## src/rtl/alu_system.sv

```systemverilog
// Small datapath: 8-register file, address register file, 16-bit IR, 256x8 memory
// and an 8-bit ALU with a {Z,C,N,O} flag register, all on one rising-edge clock.
module alu_system (
  input  logic        Clock,
  input  logic        Reset,
  input  logic [2:0]  RF_OutASel,
  input  logic [2:0]  RF_OutBSel,
  input  logic [1:0]  RF_FunSel,
  input  logic [3:0]  RF_RSel,
  input  logic [3:0]  RF_TSel,
  input  logic [1:0]  ARF_OutCSel,
  input  logic [1:0]  ARF_OutDSel,
  input  logic [1:0]  ARF_FunSel,
  input  logic [3:0]  ARF_RegSel,
  input  logic        IR_LH,
  input  logic        IR_Enable,
  input  logic [1:0]  IR_Funsel,
  input  logic [3:0]  ALU_FunSel,
  input  logic        Mem_WR,
  input  logic        Mem_CS,
  input  logic [1:0]  MuxASel,
  input  logic [1:0]  MuxBSel,
  input  logic        MuxCSel,
  output logic [7:0]  AOut,
  output logic [7:0]  BOut,
  output logic [7:0]  ALUOut,
  output logic [7:0]  ARF_AOut,
  output logic [7:0]  Address,
  output logic [7:0]  MemoryOut,
  output logic [7:0]  MuxAOut,
  output logic [7:0]  MuxBOut,
  output logic [7:0]  MuxCOut,
  output logic [3:0]  ALUOutFlag,
  output logic [15:0] IROut
);

  logic [7:0]  r1_q, r2_q, r3_q, r4_q, t1_q, t2_q, t3_q, t4_q;
  logic [7:0]  pc_q, ar_q, sp_q, pcpast_q;
  logic [15:0] ir_q;
  logic [3:0]  flag_q, flag_d;
  logic [7:0]  mem [256];
  logic [7:0]  rf_view [8];
  logic [7:0]  arf_view [4];
  logic [7:0]  alu_a, alu_b, alu_res;
  logic [8:0]  sum9;
  logic        mem_rd, mem_wr;

  function automatic logic [7:0] fun8(input logic [1:0] sel, input logic [7:0] cur,
                                      input logic [7:0] din);
    case (sel)
      2'b00:   return cur - 8'd1;
      2'b01:   return cur + 8'd1;
      2'b10:   return din;
      default: return 8'd0;
    endcase
  endfunction

  // Select codes index these views directly: T1..T4 then R1..R4; AR, SP, PCpast, PC.
  assign rf_view  = '{t1_q, t2_q, t3_q, t4_q, r1_q, r2_q, r3_q, r4_q};
  assign arf_view = '{ar_q, sp_q, pcpast_q, pc_q};

  assign AOut     = rf_view[RF_OutASel];
  assign BOut     = rf_view[RF_OutBSel];
  assign ARF_AOut = arf_view[ARF_OutCSel];
  assign Address  = arf_view[ARF_OutDSel];
  assign IROut    = ir_q;
  assign ALUOutFlag = flag_q;

  always_ff @(posedge Clock) begin
    if (Reset) begin
      r1_q <= '0; r2_q <= '0; r3_q <= '0; r4_q <= '0;
      t1_q <= '0; t2_q <= '0; t3_q <= '0; t4_q <= '0;
    end else begin
      if (RF_RSel[3]) r1_q <= fun8(RF_FunSel, r1_q, MuxAOut);
      if (RF_RSel[2]) r2_q <= fun8(RF_FunSel, r2_q, MuxAOut);
      if (RF_RSel[1]) r3_q <= fun8(RF_FunSel, r3_q, MuxAOut);
      if (RF_RSel[0]) r4_q <= fun8(RF_FunSel, r4_q, MuxAOut);
      if (RF_TSel[3]) t1_q <= fun8(RF_FunSel, t1_q, MuxAOut);
      if (RF_TSel[2]) t2_q <= fun8(RF_FunSel, t2_q, MuxAOut);
      if (RF_TSel[1]) t3_q <= fun8(RF_FunSel, t3_q, MuxAOut);
      if (RF_TSel[0]) t4_q <= fun8(RF_FunSel, t4_q, MuxAOut);
    end
  end

  always_ff @(posedge Clock) begin
    if (Reset) begin
      pc_q <= '0; ar_q <= '0; sp_q <= '0; pcpast_q <= '0;
    end else begin
      if (ARF_RegSel[3]) pc_q     <= fun8(ARF_FunSel, pc_q, MuxBOut);
      if (ARF_RegSel[2]) ar_q     <= fun8(ARF_FunSel, ar_q, MuxBOut);
      if (ARF_RegSel[1]) sp_q     <= fun8(ARF_FunSel, sp_q, MuxBOut);
      if (ARF_RegSel[0]) pcpast_q <= fun8(ARF_FunSel, pcpast_q, MuxBOut);
    end
  end

  always_ff @(posedge Clock) begin
    if (Reset) begin
      ir_q <= '0;
    end else if (IR_Enable) begin
      case (IR_Funsel)
        2'b00: ir_q <= ir_q - 16'd1;
        2'b01: ir_q <= ir_q + 16'd1;
        2'b10: begin
          if (IR_LH) ir_q[15:8] <= MemoryOut;
          else       ir_q[7:0]  <= MemoryOut;
        end
        default: ir_q <= '0;
      endcase
    end
  end

  // Memory content is deliberately outside the reset domain.
  assign mem_rd = !Mem_CS && !Mem_WR;
  assign mem_wr = !Mem_CS && Mem_WR;

  always_ff @(posedge Clock) begin
    if (mem_wr) mem[Address] <= ALUOut;
  end

  assign MemoryOut = mem_rd ? mem[Address] : 8'h00;

  always_comb begin
    case (MuxASel)
      2'b00:   MuxAOut = ALUOut;
      2'b01:   MuxAOut = MemoryOut;
      2'b10:   MuxAOut = ir_q[7:0];
      default: MuxAOut = ARF_AOut;
    endcase
    case (MuxBSel)
      2'b00:   MuxBOut = ALUOut;
      2'b01:   MuxBOut = MemoryOut;
      2'b10:   MuxBOut = ir_q[7:0];
      default: MuxBOut = ARF_AOut;
    endcase
    MuxCOut = MuxCSel ? ARF_AOut : AOut;
  end

  assign alu_a = MuxCOut;
  assign alu_b = BOut;

  // flag_d starts from the held flags; each operation overrides only what it owns.
  always_comb begin
    flag_d  = flag_q;
    alu_res = '0;
    sum9    = '0;
    case (ALU_FunSel)
      4'b0000: alu_res = alu_a;
      4'b0001: alu_res = alu_b;
      4'b0010: alu_res = ~alu_a;
      4'b0011: alu_res = ~alu_b;
      4'b0100, 4'b0101: begin
        sum9 = {1'b0, alu_a} + {1'b0, alu_b} +
               {8'd0, (ALU_FunSel == 4'b0101) & flag_q[2]};
        alu_res   = sum9[7:0];
        flag_d[2] = sum9[8];
        flag_d[0] = (alu_a[7] == alu_b[7]) && (alu_res[7] != alu_a[7]);
      end
      4'b0110: begin
        alu_res   = alu_a - alu_b;
        flag_d[2] = alu_a < alu_b;
        flag_d[0] = (alu_a[7] != alu_b[7]) && (alu_res[7] != alu_a[7]);
      end
      4'b0111: alu_res = alu_a & alu_b;
      4'b1000: alu_res = alu_a | alu_b;
      4'b1001: alu_res = alu_a ^ alu_b;
      4'b1010: begin
        alu_res   = {alu_a[6:0], 1'b0};
        flag_d[2] = alu_a[7];
      end
      4'b1011: begin
        alu_res   = {1'b0, alu_a[7:1]};
        flag_d[2] = alu_a[0];
      end
      4'b1100: begin
        alu_res   = {alu_a[6:0], 1'b0};
        flag_d[0] = alu_a[7] ^ alu_a[6];
      end
      4'b1101: alu_res = {alu_a[7], alu_a[7:1]};
      4'b1110: begin
        alu_res   = {alu_a[6:0], flag_q[2]};
        flag_d[2] = alu_a[7];
      end
      default: begin
        alu_res   = {flag_q[2], alu_a[7:1]};
        flag_d[2] = alu_a[0];
      end
    endcase
    flag_d[3] = (alu_res == 8'd0);
    if (ALU_FunSel != 4'b1101) flag_d[1] = alu_res[7];
  end

  assign ALUOut = alu_res;

  always_ff @(posedge Clock) begin
    if (Reset) flag_q <= '0;
    else       flag_q <= flag_d;
  end

endmodule

```

## config.mk

```make
export PLATFORM = asap7
export DESIGN_NAME = alu_system
export DESIGN_NICKNAME = d
export VERILOG_FILES = /design/src/rtl/alu_system.sv
export SDC_FILE = /design/constraint.sdc
export NUM_CORES = 2
export LEC_CHECK = 0
export ABC_AREA = 1
export BUFFER_PORTS_ARGS = -buffer_cell BUFx2_ASAP7_75t_R
export CAP_MARGIN = 20
export CORE_ASPECT_RATIO = 0.7
export CORE_MARGIN = 2
export CORE_UTILIZATION = 65
export CORNER = TC
export CTS_BUF_LIST = BUFx4_ASAP7_75t_R
export DETAILED_ROUTE_END_ITERATION = 10
export PLACE_DENSITY = 0.94
export SLEW_MARGIN = 20
export SYNTH_ARGS = -nofsm -noshare
export SYNTH_HDL_FRONTEND = slang
export SYNTH_SLANG_ARGS = --single-unit
```

## constraint.sdc

```tcl
# times in ps, capacitances in fF
create_clock -name Clock -period 1150 [get_ports Clock]
set_input_delay 230 -clock Clock [delete_from_list [all_inputs] [get_ports Clock]]
set_output_delay 230 -clock Clock [all_outputs]
set_load 1 [all_outputs]
```

==> out/metrics.yaml <==
io_pins: 135
hold_slack_ps: 68.0
fmax_ghz: 0.893
ys_seq_area_share_pct: 37.5
clkSlewWorstSetupHoldPaths_ps: 18
synthXorXnorAreaFrac_pct: 0.505
p_leak_uw: 1.46
drtPass1Iterations: 4
clk_latency_ps: 161
slowest_delay_ps: 60
violations: "slew limit"
power_density_mw_per_mm2: 3550
grt_max_degree: 135
synthesis.area_mm2: 0.00168
synth_cell_type_count: 42
drcViolationCount: 0
synth_cells: 13600
area_growth_pct: 1.64
status: "finished, violations left"
ys_ff_latch: 2164
die_x_um: 64.8
fp.dieH_um: 46.6
yosys.area.top_type: "DFFHQNx1"
io_buffer_count: 134
die_area_mm2: 0.00302
synthAdderAreaFrac_pct: 0.646
final_util_pct: 66.4
crit_type: "input port to output port"
crit_chain: "BUFx2 -> INVx3 -> NAND2x1 -> AOI21x1 -> NAND2x1 -> AOI21x1 -> NOR2x1 -> INVx1 -> FAx1 -> MAJx2 -> AOI21x1 -> INVx1 -> AO21x1 -> MAJx2 -> FAx1 -> INVx1 -> AOI22x1 -> OA21x2 -> AND4x1 -> NAND2x1 -> AOI21x1 -> OAI21x1 -> AO21x1 -> BUFx2"
syn_area_per_cell_um2: 0.123
overflow: 0
async_flop_share_pct: 0
grt_use_total_pct: 16.0
synth_top_area_share_pct: 37.5
initial_core_util_pct: 65.3
netlist_top_cells_area: "DFFHQNx1, AO21x1, NOR2x1, AOI21x1, OAI21x1"
ys_top_cells_by_count: "AO21x1, NOR2x1, DFFHQNx1"
wirelength_um: 41900
cts_tree: "built"
ys.warnings.count: 1
worst_slew_pin_slew_ps: 349
via_per_inst: 8.93
finalNonFillerCells: 14000
synth_flop_cell: "DFFHQNx1"
post_dp_cell_area_mm2: 0.00165
cts_buffers: 346
ir_drop_mv: 1.80
syn_nets: 13700
wl_per_cell_um: 3.00
ant_nets: 0
crit_top_cell: "AOI21x1"
startpoint_type: "input port"
crit_slowest_cell: "FAx1"
root_buffer: "BUFx4"
cap_violations: 0
worst_ep_arrival_time_ps: 890
rows: 157
worstHoldPathType: "flip-flop to flip-flop"
gp_congestion: 0.635
core_area_mm2: 0.00258
final_cell_area_mm2: 0.00171
nets: 13300
clock_path_buffers: 4
fin_crit_ps: 1120
hold_violations: 0
fin_crit_sh_pct: 97.4
clock_sink_count: 2164
hpwlAfterDp_um: 26800
grt_pass1_wl_um: 61800
cp.required_ps: 920
vias: 125000
cts_max_level: 5
yosysMostFrequentCell: "AO21x1"
drive_above_1_share_pct: 13.7
drt-initial-drc-count: 2916
setup_viol: 0
skew_ps: 18.0
end_kind: "output port"
grt_pass1_vias: 108000
grt_setup_unrepaired: "no"
numPlacedInstances: 13400
synthSimpleGateAreaFrac_pct: 20.4
slew_headroom_pct: -9.19
synth_compound_gate_area_share_pct: 34.2
crit_path_max_fanout: 17
fin_setup_tns_ps: 0
insertedDiodeCount: 0
synth_comb_area_leader: "compound AO/OA/AOI/OAI gates"
drv_slew: 56
-- cell families after synthesis --
kind of cell | Yosys count
compound gates | 5795
xor+xnor | 53
fa+ha+maj | 55
buf+inv | 1697
flops | 2164
simple gates | 3864
-- power breakdown --
group	internal [µW]	switching (µW)	total, µW	leakage (µW)
Clock	813	819	1630	0.0653
Combinational	684	991	1680	0.933
Sequential	2580	174	2760	0.465
Total	4080	1980	6070	1.46
-- sequential cells by signal, summed over array words and instances, names as in the netlist --
name,flops
r2_q,8
r3_q,8
t3_q,8
t1_q,8
pc_q,8
r1_q,8
mem,2048
pcpast_q,8
IROut,16
sp_q,8
t4_q,8
ALUOutFlag,4
ar_q,8
t2_q,8
r4_q,8
-- layout make-up --
cell class,instances,area [µm²]
Multi-Input combinational cell,9767,938
Sequential cell,2164,631
Fill cell,11500,865
Tap cell,473,13.8
Timing Repair Buffer,416,45.9
Clock inverter,54,3.35
Inverter,556,25.0
Clock buffer,521,53.2
-- cell usage in the layout, fill, tap and decap left out, drive strengths merged, types with 31 or more instances in the layout --
cell	instances
AND2	321
NAND3	32
AO21	3580
OAI21	760
FA	50
AOI21	1109
NOR2	2971
DFFHQN	2164
OA21	207
AOI22	88
AND3	63
BUF	937
NAND2	423
INV	610
XOR2	52
OR3	31
-- worst paths after layout --
check | from | end | slack [ps] | depth (start not counted)
worst max register to register | ar_q[0] | mem[72][7] | 267 | 22
worst min-delay path | ALUOutFlag[2] | ALUOutFlag[2] | 68 | 2
worst min register to register | ALUOutFlag[2] | ALUOutFlag[2] | 68 | 2
worst max-delay path | RF_OutASel[0] | MuxAOut[6] | 30 | 24
-- stage by stage --
stage                     total power (µW)  setup WS, ps
final                                 6070          30.0
after global routing                  6180          8.04
after CTS                             5990          29.8
after detailed placement              4460          31.4
after global placement                4430          38.2
after floorplan                       4250           115
-- worst max-delay path, delay by kind of cell --
family                     cells  cell delay (ps)
AOI/OAI and AO/OA              9              198
and+or+nand+nor                5              120
buffers and inverters          6              168
adders and majority gates      4              165
-- what timing repair did --
action / CTS / global route
setup buffers: 0 / 0
hold buffers: 0 / 0
gates resized for setup: 0 / 1
endpoints found under the setup margin: 0 / 2
-- metal layers --
layer / vias up / part of all wire (%) / routed length, µm / global-route usage, %
M1: 44700 / - / - / -
M2: 65700 / 30 / 12700 / 37.9
M3: 12900 / 45 / 18700 / 29.9
M4: 1269 / 22 / 9250 / 7.74
M5: 67 / 2.8 / 1170 / 2.86
M6: 6 / 0.21 / 87 / 0.227
M7: - / 0.021 / 9 / 0.0293
(Power assumes the default switching activity.)
